### config.mk
export PLATFORM = ihp-sg13g2
export DESIGN_NAME = moore_sequence_decoder
export DESIGN_NICKNAME = d
export VERILOG_FILES = /design/src/rtl/moore_pkg.sv /design/src/rtl/moore_transition_check.sv /design/src/rtl/moore_sequence_decoder.sv
export SDC_FILE = /design/constraint.sdc
export NUM_CORES = 1
export LEC_CHECK = 0
export BUFFER_PORTS_ARGS = -buffer_cell sg13g2_buf_2
export CORE_MARGIN = 20
export CORE_UTILIZATION = 25
export CTS_CLUSTER_SIZE = 8
export DETAILED_ROUTE_END_ITERATION = 8
export PLACE_DENSITY_LB_ADDON = 0.2
export SYNTH_ARGS = -nofsm -noshare
export SYNTH_HDL_FRONTEND = slang
export SYNTH_SLANG_ARGS = --single-unit
export TNS_END_PERCENT = 1
### constraint.sdc
create_clock -name clock_div -period 1.59 [get_ports clock_div]
set_input_delay 0.477 -clock clock_div [delete_from_list [all_inputs] [get_ports clock_div]]
set_output_delay 0.477 -clock clock_div [all_outputs]
set_load 0.01 [all_outputs]
### src/rtl/moore_pkg.sv
// Shared definitions for the Moore sequencer link receiver: state codes,
// receiver FSM encoding and the sequencer transition table.
package moore_pkg;

    localparam logic [3:0] S0 = 4'h0;
    localparam logic [3:0] S1 = 4'h1;
    localparam logic [3:0] S2 = 4'h2;
    localparam logic [3:0] S3 = 4'h3;
    localparam logic [3:0] S4 = 4'h4;
    localparam logic [3:0] S5 = 4'h5;

    // Returned by next_code for codes outside the sequencer alphabet.
    localparam logic [3:0] S_BAD = 4'hF;

    typedef enum logic [1:0] {
        HUNT   = 2'd0,
        CHECK  = 2'd1,
        LOCKED = 2'd2
    } rx_state_t;

    function automatic logic is_legal_code(input logic [3:0] code);
        return (code <= S5);
    endfunction

    function automatic logic [3:0] next_code(input logic [3:0] code, input logic b);
        logic [3:0] nxt;
        case (code)
            S0:      nxt = b ? S3 : S1;
            S1:      nxt = b ? S5 : S2;
            S2:      nxt = b ? S0 : S3;
            S3:      nxt = b ? S1 : S4;
            S4:      nxt = b ? S2 : S5;
            S5:      nxt = b ? S4 : S0;
            default: nxt = S_BAD;
        endcase
        return nxt;
    endfunction

endpackage

### src/rtl/moore_transition_check.sv
// Classifies one (prev, code) pair: is the code in range, is the pair a
// legal sequencer step, and which input bit produced it.
module moore_transition_check
    import moore_pkg::*;
(
    input  logic [3:0] prev,
    input  logic [3:0] code,
    output logic       legal_code,
    output logic       legal_trans,
    output logic       bit_inferred
);

    logic [5:0] match0;
    logic [5:0] match1;

    // One comparator pair per possible previous code; at most one bit is set.
    generate
        for (genvar gi = 0; gi < 6; gi++) begin : g_match
            localparam logic [3:0] PREV_C = 4'(gi);
            assign match0[gi] = (prev == PREV_C) && (code == next_code(PREV_C, 1'b0));
            assign match1[gi] = (prev == PREV_C) && (code == next_code(PREV_C, 1'b1));
        end
    endgenerate

    assign legal_code   = is_legal_code(code);
    assign legal_trans  = legal_code && (|(match0 | match1));
    assign bit_inferred = |match1;

endmodule

### src/rtl/moore_sequence_decoder.sv
// Receive end of the 6-state Moore sequencer link: recovers input bits from
// consecutive state codes, acquires lock, packs words and counts violations.
module moore_sequence_decoder
    import moore_pkg::*;
#(
    parameter int LOCK_N = 3,
    parameter int WORD_W = 8,
    parameter int ERR_W  = 8
) (
    input  logic              clock_div,
    input  logic              reset,
    input  logic [3:0]        code_in,
    input  logic              code_valid,
    output logic              bit_out,
    output logic              bit_valid,
    output logic [WORD_W-1:0] bits_word,
    output logic              word_valid,
    output logic              sync_lock,
    output logic              err_illegal,
    output logic [ERR_W-1:0]  err_count
);

    localparam int CNT_W = (WORD_W > 2) ? $clog2(WORD_W) : 1;
    localparam logic [3:0]       LOCK_C  = 4'(LOCK_N);
    localparam logic [CNT_W-1:0] LAST_C  = CNT_W'(WORD_W - 1);
    localparam logic [ERR_W-1:0] ERR_MAX = '1;

    rx_state_t          state_q;
    logic [3:0]         prev_q;
    logic [3:0]         run_q;
    logic [CNT_W-1:0]   bit_cnt_q;
    logic [WORD_W-1:0]  shift_q;
    logic [WORD_W-1:0]  word_q;
    logic [ERR_W-1:0]   err_cnt_q;
    logic               bit_out_q;
    logic               bit_valid_q;
    logic               word_valid_q;
    logic               sync_lock_q;
    logic               err_illegal_q;

    logic               legal_code;
    logic               legal_trans;
    logic               bit_inferred;
    logic [3:0]         run_d;
    logic [WORD_W-1:0]  shift_d;
    logic [ERR_W-1:0]   err_cnt_d;

    moore_transition_check u_check (
        .prev         (prev_q),
        .code         (code_in),
        .legal_code   (legal_code),
        .legal_trans  (legal_trans),
        .bit_inferred (bit_inferred)
    );

    assign run_d     = run_q + 4'd1;
    assign shift_d   = {shift_q[WORD_W-2:0], bit_inferred};
    assign err_cnt_d = (err_cnt_q == ERR_MAX) ? err_cnt_q : err_cnt_q + 1'b1;

    always_ff @(posedge clock_div) begin
        if (reset) begin
            state_q       <= HUNT;
            prev_q        <= S0;
            run_q         <= '0;
            bit_cnt_q     <= '0;
            shift_q       <= '0;
            word_q        <= '0;
            err_cnt_q     <= '0;
            bit_out_q     <= 1'b0;
            bit_valid_q   <= 1'b0;
            word_valid_q  <= 1'b0;
            sync_lock_q   <= 1'b0;
            err_illegal_q <= 1'b0;
        end else begin
            bit_valid_q   <= 1'b0;
            word_valid_q  <= 1'b0;
            err_illegal_q <= 1'b0;
            if (code_valid) begin
                case (state_q)
                    HUNT: begin
                        if (legal_code) begin
                            prev_q  <= code_in;
                            run_q   <= '0;
                            state_q <= CHECK;
                        end
                    end
                    CHECK: begin
                        if (!legal_code) begin
                            run_q   <= '0;
                            state_q <= HUNT;
                        end else if (legal_trans) begin
                            prev_q <= code_in;
                            // The step that completes lock carries no bit.
                            if (run_d == LOCK_C) begin
                                run_q       <= '0;
                                bit_cnt_q   <= '0;
                                state_q     <= LOCKED;
                                sync_lock_q <= 1'b1;
                            end else begin
                                run_q <= run_d;
                            end
                        end else begin
                            prev_q <= code_in;
                            run_q  <= '0;
                        end
                    end
                    LOCKED: begin
                        if (!legal_code) begin
                            err_illegal_q <= 1'b1;
                            err_cnt_q     <= err_cnt_d;
                            run_q         <= '0;
                            bit_cnt_q     <= '0;
                            state_q       <= HUNT;
                            sync_lock_q   <= 1'b0;
                        end else if (legal_trans) begin
                            prev_q      <= code_in;
                            bit_out_q   <= bit_inferred;
                            bit_valid_q <= 1'b1;
                            shift_q     <= shift_d;
                            if (bit_cnt_q == LAST_C) begin
                                word_q       <= shift_d;
                                word_valid_q <= 1'b1;
                                bit_cnt_q    <= '0;
                            end else begin
                                bit_cnt_q <= bit_cnt_q + 1'b1;
                            end
                        end else begin
                            err_illegal_q <= 1'b1;
                            err_cnt_q     <= err_cnt_d;
                            prev_q        <= code_in;
                            run_q         <= '0;
                            bit_cnt_q     <= '0;
                            state_q       <= CHECK;
                            sync_lock_q   <= 1'b0;
                        end
                    end
                    default: begin
                        state_q     <= HUNT;
                        sync_lock_q <= 1'b0;
                    end
                endcase
            end
        end
    end

    assign bit_out     = bit_out_q;
    assign bit_valid   = bit_valid_q;
    assign bits_word   = word_q;
    assign word_valid  = word_valid_q;
    assign sync_lock   = sync_lock_q;
    assign err_illegal = err_illegal_q;
    assign err_count   = err_cnt_q;

endmodule

==> results.ini, run 1 <==
[run_status]
outcome = finished clean

[die]
dieArea_mm2 = 0.0285
initial_core_util_pct = 25.9
io_pins = 28
fp.dieH_um = 169
row_count = 33
die_w_um = 169
nWellTaps = 0
core_mm2 = 0.0160

[route]
drt_first_pass_iters = 4
wl_per_cell_um = 20.4
drt_iter0_markers = 56
remaining_drc_errors = 0
final_antenna_net_count = 0
via_per_inst = 5.50
vias = 1976
routed_wl_um = 7330

[flow_run]
cap_violations = 0

[clocking]
cts_buffers = 9
cts.sinks = 40
root_buffer = buf_4
clkTransAtPathRegs_ps = 50
hold_buffers = 0
ctsResizeCount = 0
insertion_delay_ps = 230
cts_tree = done
clockBufferDepth = 2
post_cts.repair.setup_buffers = 0
htree_levels = 3

[worst_setup_path]
crit_fanout = 8
slowest_stage = o21ai_1
cp_cell_sequence = buf_2 > xor2_1 > a22oi_1 > o21ai_1 > or3_1 > buf_4 > buf_1 > nand3_1 > a21oi_1
cp.arrival_ps = 1570
startpoint_type = primary input
worstPathRequired_ps = 1700
rrSetupSlack_ps = 200
critPathKind = primary input to register
end_kind = register
crit-reg2reg-capture = shift_q[2]
r2r-start = prev_q[0]
ff2ff_path_depth = 8
critPathMaxStageDelay_ps = 200

[power_and_ir_drop]
p_seq_share_pct = 71.8
p_int_w = 0.00161
ir_drop_uv = 1990
cellPowerDensity_mw_per_mm2 = 383
switching_share_pct = 15.5
clockPowerShare_pct = 22.8
p_sw_w = 0.000296
p_comb_share_pct = 5.4
p_total_w = 0.00191
leakagePower_nw = 699

[hold_path]
hold_end = sync_lock
hold_depth = 2
min_path_type = register to register
min-delay-start = sync_lock

[finish]
area.growth.synth_to_final_pct = 20.2
diodes = 0
nNetsFinal = 368
fin_cells = 359
nFillCells = 1097
layout-drive-gt1-share_pct = 13.9
utilization_pct = 31.2

[sta]
worst-slew-pin-transition_ps = 294
drv_fanout = 0
grt_setup_unrepaired = false
final.min_clock_period_ps = 1460
finalSetupViolCount = 0
worst_slack_ps = 130
slew_violations = 0
slew_headroom_pct = 88.3
holdWs_ps = 309
skew_ps = 7.22
fin_crit_sh_pct = 91.8
hold_violations = 0
max_freq_mhz = 685

[synthesis]
ys_warn_count = 1
syn_inst = 260
muxShareOfSynthArea_pct = 5.25
synth-compound-area-share_pct = 10.3
synth-seq-cells = 40
yosys.area_share.simple_pct = 30.5
syn_area_mm2 = 0.00414
yosysSeqAreaShare_pct = 47.3
avgSynthCellArea_um2 = 15.9
ys_types = 32
synth_comb_area_leader = simple AND/OR/NAND/NOR gates
synthXorXnorAreaFrac_pct = 1.05

[global_route]
grtUsageTotal_pct = 3.71
grt_pass1_wl_um = 12200
antenna_found_initial = 0
grt.overflow.total = 0
first_global_vias = 2091
grt_start_max_net_pins = 9

[placed_design]
hpwl_um = 5650
pre_cts_slack_ps = -106
gp_congestion = 0.473
port_buffers = 27
dp_cells = 350

-- cells by family (layout without fill, tap and decap cells) --
group | after synthesis | after routing
flops | 40 | 40
other cells | 1 | 40
xor+xnor | 3 | 3
mux | 12 | 12
simple gates | 133 | 133
compound gates | 46 | 46
buf+inv | 25 | 85
-- worst max-delay path, delay by kind of cell --
kind / cells / cell delay (ps)
buf+inv: 3 / 310
xor+xnor: 1 / 110
compound gates: 3 / 360
simple gates: 2 / 290
-- flip-flops by register name (all words and copies together) (netlist names) --
name and count:
bit_cnt_q 3, bit_valid 1, bits_word 8, err_count 8
err_illegal 1, prev_q 4, run_q 4, shift_q 7
state_q 2, sync_lock 1, word_valid 1
-- synth_stat cells --
master,instances,share of area [%]
dfrbpq_1,40,47
nor2b_1,30,6.6
nand3_1,23,5.0
nor2_1,22,3.9
a21oi_1,21,4.6
o21ai_1,21,4.6
mux2_1,12,5.3
nand4_1,11,2.9
nand2_1,10,1.8
inv_1,9,1.2
buf_1,8,1.4
nor3_1,8,1.8
or3_1,5,1.5
and2_1,4,0.88
nor3_2,4,1.6
a22oi_1,3,0.79
buf_2,3,0.66
buf_4,3,1.1
nor4_1,3,0.79
and3_1,2,0.61
and4_1,2,0.70
buf_8,2,1.1
nand2b_1,2,0.44
nor2b_2,2,0.61
or4_1,2,0.70
xor2_1,2,0.70
a221oi_1,1,0.35
nand2_2,1,0.26
nand3b_1,1,0.31
or2_1,1,0.22
tiehi,1,0.18
xnor2_1,1,0.35
-- power groups by stage --
stage / sequential [W] / clock [W] / combinational (W)
2_1_floorplan: 0.00138 / 0 / 0.0000727
3_3_place_gp: 0.00139 / 0 / 0.000102
3_5_place_dp: 0.00139 / 0 / 0.000102
4_1_cts: 0.00137 / 0.000468 / 0.000103
5_1_grt: 0.00137 / 0.000502 / 0.000116
6_report: 0.00137 / 0.000435 / 0.000102
-- final cells by class --
cell class / count / area [um^2] / area share [%]
timing repair buffer: 67 / 599 / 12.0
clock buffer: 9 / 131 / 2.62
inverter: 9 / 49.0 / 0.984
sequential: 40 / 1960 / 39.3
tie: 40 / 290 / 5.83
multi-input combinational: 194 / 1950 / 39.2
-- layout by cell type (no fill, tap or decap), types with 8 or more instances in the layout --
cell	count
nand3_1	23
mux2_1	12
o21ai_1	21
tiehi	40
nor2_1	22
buf_2	28
nand2_1	10
buf_1	33
inv_1	9
nand4_1	11
buf_4	13
nor2b_1	30
nor3_1	8
a21oi_1	21
dfrbpq_1	40
-- layer usage --
metal   wire length (um)  GRT usage (%)
Metal5                 0              0
Metal2              3810           8.90
Metal4                87              0
Metal3              3430           6.25
-- worst max path at each step --
stage,depth (start not counted),to,from
after floorplan,7,bits_word[0],code_in[2]
after global placement,9,shift_q[4],code_in[2]
after detailed placement,9,shift_q[2],code_in[2]
after CTS,9,shift_q[4],code_in[2]
after global routing,9,shift_q[4],code_in[2]
final,9,shift_q[2],code_in[2]
-- through the flow --
stage               setup TNS (ps)  cell area (um^2)
floorplan                        0              4430
global placement             -1660              4850
detailed placement           -1730              4850
CTS                              0              4980
global route                     0              4980
finish                           0              4980
Note: power is estimated with default switching activity, not from simulation.
==> inputs of run 2 (changes only) <==
--- a/config.mk
+++ b/config.mk
@@ -10,6 +10,7 @@
 export CORE_UTILIZATION = 25
 export CTS_CLUSTER_SIZE = 8
 export DETAILED_ROUTE_END_ITERATION = 8
+export GPL_ROUTABILITY_DRIVEN = 0
 export PLACE_DENSITY_LB_ADDON = 0.2
 export SYNTH_ARGS = -nofsm -noshare
 export SYNTH_HDL_FRONTEND = slang
==> constraint.sdc (replaced) <==
create_clock -name clock_div -period 1.17 [get_ports clock_div]
set_input_delay 0.351 -clock clock_div [delete_from_list [all_inputs] [get_ports clock_div]]
set_output_delay 0.351 -clock clock_div [all_outputs]
set_load 0.01 [all_outputs]
==> run 2 against run 1 <==
Against the previous run: the flow now finishes with violations (setup timing); critical path depth did not move; non-clock buffer count is 29 higher; register-to-register slack worse by 310 ps; sequential share of layout area is 2.2 points lower; wire length is 5.0% higher; count of clock-buffer cells in the layout unchanged; via count up 4.9%; cell area grew 6.3%; utilization up 2.0 points; first-iteration DRC count decreased by 16%; hold slack about the same; global-route usage is 0.15 points higher.
==> results.ini, run 2 (same netlist as run 1, synthesis figures left out) <==
[clocking]
clockBufferDepth = 2  ; unchanged
insertion_delay_ps = 230  ; about the same
hold_buffers = 0  ; unchanged
cts_buffers = 9  ; unchanged
htree_levels = 3  ; unchanged
cts.sinks = 40  ; unchanged
clkTransAtPathRegs_ps = 40  ; about the same
root_buffer = buf_4
cts_tree = done

[sta]
skew_ps = 6.53  ; -0.692 ps
worst_slack_ps = -111  ; -240 ps
drv_fanout = 0  ; unchanged
fin_crit_sh_pct = 109
slew_violations = 0  ; unchanged
hold_violations = 0  ; unchanged
max_freq_mhz = 781
final.min_clock_period_ps = 1280
finalSetupViolCount = 34  ; +34
worst-slew-pin-transition_ps = 256  ; -37.9 ps
grt_setup_unrepaired = true
slew_headroom_pct = 89.8  ; +1.5 points

[worst_setup_path]
rrSetupSlack_ps = -110  ; -310 ps
r2r-start = prev_q[1]
end_kind = register
ff2ff_path_depth = 8  ; unchanged
cp.arrival_ps = 1400  ; -170 ps
critPathMaxStageDelay_ps = 150  ; -50 ps
critPathKind = primary input to register
startpoint_type = primary input
crit_fanout = 7  ; -1
cp_cell_sequence = buf_2 > xor2_1 > a22oi_1 > o21ai_1 > buf_1 > nor3_2 > buf_2 > nand4_1 > mux2_1
cp_common_cell = buf_2
worstPathRequired_ps = 1280  ; -420 ps
crit-reg2reg-capture = err_count[5]
slowest_stage = mux2_1

[route]
vias = 2072  ; +4.9%
wl_per_cell_um = 19.8  ; -2.9%
drt_iter0_markers = 47  ; -16%
final_antenna_net_count = 0  ; unchanged
wl_metal2_um = 4140  ; +8.6%
route.metal3.wl_um = 3520  ; +2.6%
drt_first_pass_iters = 4  ; unchanged
via_per_inst = 5.34  ; -3.0%
routed_wl_um = 7700  ; +5.0%
metal4WireLength_um = 35  ; -60%
remaining_drc_errors = 0  ; unchanged

[hold_path]
min_path_type = register to register
min-delay-start = shift_q[6]
hold_end = shift_q[6]
hold_depth = 2  ; unchanged

[power_and_ir_drop]
leakagePower_nw = 681  ; -2.5%
ir_drop_uv = 5460  ; +170%
cellPowerDensity_mw_per_mm2 = 498  ; +30%

[die]
dieArea_mm2 = 0.0285  ; unchanged
row_count = 33  ; unchanged
nWellTaps = 0  ; unchanged
fp.dieH_um = 169  ; unchanged
io_pins = 28  ; unchanged
initial_core_util_pct = 25.9  ; unchanged
core_mm2 = 0.0160  ; unchanged
die_w_um = 169  ; unchanged

[finish]
nNetsFinal = 397  ; +7.9%
utilization_pct = 33.1  ; +2.0 points
fin_cells = 388  ; +8.1%
final_area_mm2 = 0.00529  ; +6.3%
layout_common_cells = 55 x buf_1, 40 x tiehi, 37 x dfrbpq_1
layout-drive-gt1-share_pct = 17.3  ; +3.3 points
diodes = 0  ; unchanged
layout_commonest_cell = buf_1
area.growth.synth_to_final_pct = 27.8

[placed_design]
dp_cells = 377  ; +7.7%
port_buffers = 27  ; unchanged
placed_area_mm2 = 0.00505  ; +4.2%
hpwl_um = 5960  ; +5.5%

[global_route]
antenna_found_initial = 0  ; unchanged
grt_start_max_net_pins = 9  ; unchanged
grtUsageTotal_pct = 3.87  ; +0.15 points
grt_pass1_wl_um = 12700  ; +4.3%
first_global_vias = 2192  ; +4.8%
grt.overflow.total = 0  ; unchanged

[run_status]
outcome = finished with violations
violations = setup timing

[flow_run]
cap_violations = 0  ; unchanged

==> run 2: cell types whose count changed in the layout (fill, tap and decap cells not counted), moves of 3 or more <==
cell      previous run  this run
buf_1               33        55
buf_2               28        33
buf_8                2         7
buf_4               13        10
dfrbpq_1            40        37
dfrbpq_2             0         3
==> run 2: worst max path at each step <==
stage | from | cells past startpoint | end
5_1_grt | prev_q[1] | 8 | err_count[5]
3_5_place_dp | code_in[1] | 9 | run_q[3]
6_report | code_in[2] | 9 | err_count[5]
4_1_cts | prev_q[1] | 8 | err_count[5]
2_1_floorplan | code_in[2] | 7 | bits_word[0]
3_3_place_gp | code_in[2] | 9 | err_count[5]
==> run 2: routing by layer <==
metal   up-vias  GRT usage, %  part of all wire (%)
Metal1     1166             -                     -
Metal5        -             0                     0
Metal4        0             0                  0.45
Metal2      897          9.30                    54
Metal3        9          6.48                    46
==> run 2: stage by stage <==
stage	setup slack (ps)	power, W	hold slack [ps]	TNS [ps]
3_5_place_dp	-376	0.00203	298	-11760
6_report	-111	0.00263	309	-2220
4_1_cts	-149	0.00265	310	-3190
3_3_place_gp	-353	0.00203	294	-11100
5_1_grt	-245	0.00273	335	-6710
2_1_floorplan	-210	0.00198	277	-5830
==> run 2: critical path, delay by kind of cell <==
family / cells / cell delay [ps]
AOI/OAI and AO/OA: 2 / 200
xor gates and xnor gates: 1 / 110
buffers and inverters: 3 / 330
muxes: 1 / 150
and+or+nand+nor: 2 / 250
==> run 2: what timing repair did <==
item,4_1_cts,5_1_grt
cloned,0,0
setup endpoints to repair,36,37
gates resized for setup,7,12
setup buffers,2,0
pin swaps,5,15
==> run 2: area by class of cell <==
type | instances | area [um^2]
clock buffers | 9 | 131
tie cells | 40 | 290
repair buffers | 96 | 878
inverters | 9 | 50.8
flip-flops and latches | 40 | 1970
fillers | 1093 | 10700
multi-input cells | 194 | 1980
==> run 2: power by group <==
| part | internal (W) | switching, W |
|---|---|---|
| Clock | 0.000282 | 0.000322 |
| Sequential | 0.00185 | 0.00000536 |
| Combinational | 0.0000760 | 0.0000946 |
| Total | 0.00221 | 0.000422 |
==> inputs of run 3 (changes only) <==
--- a/config.mk
+++ b/config.mk
@@ -6,6 +6,8 @@
 export NUM_CORES = 1
 export LEC_CHECK = 0
 export BUFFER_PORTS_ARGS = -buffer_cell sg13g2_buf_2
+export CELL_PAD_IN_SITES_DETAIL_PLACEMENT = 0
+export CELL_PAD_IN_SITES_GLOBAL_PLACEMENT = 2
 export CORE_MARGIN = 20
 export CORE_UTILIZATION = 25
 export CTS_CLUSTER_SIZE = 8
==> run 3 against run 2 <==
Against the previous run: the run still ends with setup timing unresolved; die area unchanged; cell count grew 1.0%; clock skew hardly changed; global-route usage increased by 0.30 points; utilization rose by 0.54 points; register-to-register slack barely moved; clock power barely moved; hold slack got worse by 4.6 ps; largest cell class unchanged; highest routed layer unchanged.
==> results.ini, run 3 (same netlist as run 1, synthesis figures left out) <==
[run_status]
outcome = finished with violations
violations = setup timing

[clocking]
cts_tree = done
clockBufferDepth = 2  ; unchanged
htree_levels = 3  ; unchanged
root_buffer = buf_4
cts.sinks = 40  ; unchanged
clkTransAtPathRegs_ps = 40  ; about the same
cts_buffers = 9  ; unchanged
insertion_delay_ps = 230  ; about the same

[die]
initial_core_util_pct = 25.9  ; unchanged
row_count = 33  ; unchanged
fp.dieH_um = 169  ; unchanged
dieArea_mm2 = 0.0285  ; unchanged
core_mm2 = 0.0160  ; unchanged
io_pins = 28  ; unchanged
die_w_um = 169  ; unchanged
nWellTaps = 0  ; unchanged

[power_and_ir_drop]
leakagePower_nw = 676  ; -0.74%
clockPowerShare_pct = 23.0  ; about the same
p_sw_w = 0.000425  ; +0.78%
p_int_w = 0.00221  ; -0.12%
p_seq_share_pct = 70.5  ; about the same
p_total_w = 0.00264  ; about the same
ir_drop_uv = 3540  ; -35%
cellPowerDensity_mw_per_mm2 = 490  ; -1.6%
p_comb_share_pct = 6.5  ; about the same
switching_share_pct = 16.1  ; +0.12 points

[route]
final_antenna_net_count = 0  ; unchanged
drt_iter0_markers = 63  ; +34%
route.metal3.wl_um = 3690  ; +4.7%
remaining_drc_errors = 0  ; unchanged
wl_metal2_um = 4220  ; +1.8%
vias = 2087  ; +0.72%
wl_per_cell_um = 20.4  ; +2.8%
routed_wl_um = 8000  ; +3.9%
via_per_inst = 5.32  ; -0.30%
top_layer = Metal4
metal4WireLength_um = 91  ; +160%
drt_first_pass_iters = 4  ; unchanged

[worst_setup_path]
critPathBufInv = 4  ; +1
cp_common_cell = buf_2
cp_cell_sequence = buf_2 > buf_2 > a22oi_1 > o21ai_1 > or4_1 > buf_4 > buf_8 > nor2_1 > mux2_1
end_kind = register
worstPathRequired_ps = 1280  ; about the same
critPathTopFamily = buffers and inverters
critPathKind = primary input to register
startpoint_type = primary input
cp.arrival_ps = 1400  ; about the same
critPathMaxStageDelay_ps = 230  ; +80 ps
crit_fanout = 5  ; -2
slowest_stage = or4_1

[placed_design]
placed_area_mm2 = 0.00506  ; +0.22%
port_buffers = 27  ; unchanged
hpwl_um = 6170  ; +3.4%

[finish]
utilization_pct = 33.7  ; +0.54 points
diodes = 0  ; unchanged
nNetsFinal = 401  ; +1.0%
area.growth.synth_to_final_pct = 29.9
layout-drive-gt1-share_pct = 19.4  ; +2.1 points
layout_commonest_cell = buf_1
layout_common_cells = 51 x buf_1, 40 x tiehi, 38 x buf_2
nFillCells = 1095  ; +0.18%
final_area_mm2 = 0.00538  ; +1.6%

[global_route]
grt_start_max_net_pins = 9  ; unchanged
grt.overflow.total = 0  ; unchanged
first_global_vias = 2243  ; +2.3%
antenna_found_initial = 0  ; unchanged
grtUsageTotal_pct = 4.16  ; +0.30 points
grt_pass1_wl_um = 13500  ; +6.0%

[sta]
final.min_clock_period_ps = 1280  ; +0.876 ps
skew_ps = 6.57  ; +0.0420 ps
worst-slew-pin-transition_ps = 248  ; -8.46 ps
fin_crit_sh_pct = 110  ; about the same
slew_violations = 0  ; unchanged
slew_headroom_pct = 90.1  ; +0.34 points
hold_violations = 0  ; unchanged
finalSetupViolCount = 35  ; +2.9%
grt_setup_unrepaired = true
drv_fanout = 0  ; unchanged
worst_slack_ps = -112  ; -0.876 ps
max_freq_mhz = 780  ; about the same

[flow_run]
cap_violations = 0  ; unchanged

[hold_path]
min_path_type = register to register

## run 3: cell types whose count changed in the layout (fill, tap and decap cells not counted)
cell,change
a21oi_1,+1
buf_4,+1
buf_2,+5
buf_8,+2
buf_1,-4
a21oi_2,-1
inv_2,-1
inv_1,+1
nor2b_1,-1
or3_2,+1
nor4_2,+1
or3_1,-1
nor4_1,-1
nor2b_2,+1
## run 3: metal layers
metal	track usage, %	vias up
Metal1	-	1169
Metal2	10.1	897
Metal3	6.94	21
Metal4	0	0
Metal5	0	-
## run 3: worst register-to-register path: stages (launching register included)
cell and delay (ps):
dfrbpq_2 210, nor3_2 110, nand3b_1 100, o21ai_1 200, or3_2 200, nand4_1 150
a221oi_1 170
## run 3: final timing paths
path                                 start           end  slack, ps  cells past startpoint
worst min-delay path            shift_q[6]    shift_q[6]        300                      2
worst max-delay path            code_in[2]  err_count[6]       -110                      9
worst min register to register  shift_q[6]    shift_q[6]        300                      2
worst max register to register   prev_q[3]    state_q[1]       -110                      6
## run 3: power by group through the flow
stage / Clock, W / Combinational, W / Sequential [W]
2_1_floorplan: 0 / 0.000102 / 0.00188
3_3_place_gp: 0 / 0.000152 / 0.00188
3_5_place_dp: 0 / 0.000151 / 0.00188
6_report: 0.000606 / 0.000171 / 0.00186
4_1_cts: 0.000641 / 0.000158 / 0.00186
5_1_grt: 0.000695 / 0.000194 / 0.00186
## run 3: final cells by class
cell class	instances	area [um^2]	area share, %
clock buffer	9	131	2.43
multi-input combinational	194	1990	37.0
inverter	9	49.0	0.910
timing repair buffer	100	956	17.8
tie	40	290	5.39
sequential	40	1970	36.5
## run 3: repair_timing
item | CTS | global route
pin swaps | 9 | 13
setup buffers | 6 | 0
endpoints found under the setup margin | 36 | 36
gates resized for setup | 9 | 15
hold buffers | 0 | 0
## run 3: stage by stage
step                      setup TNS (ps)  hold WS, ps  worst slack [ps]  instances
after floorplan                    -5830          277              -210        299
final                              -2510          304              -112        392
after CTS                          -3390          308              -136        393
after global placement            -11640          297              -395        378
after global routing               -5760          323              -218        392
after detailed placement          -11940          297              -392        378
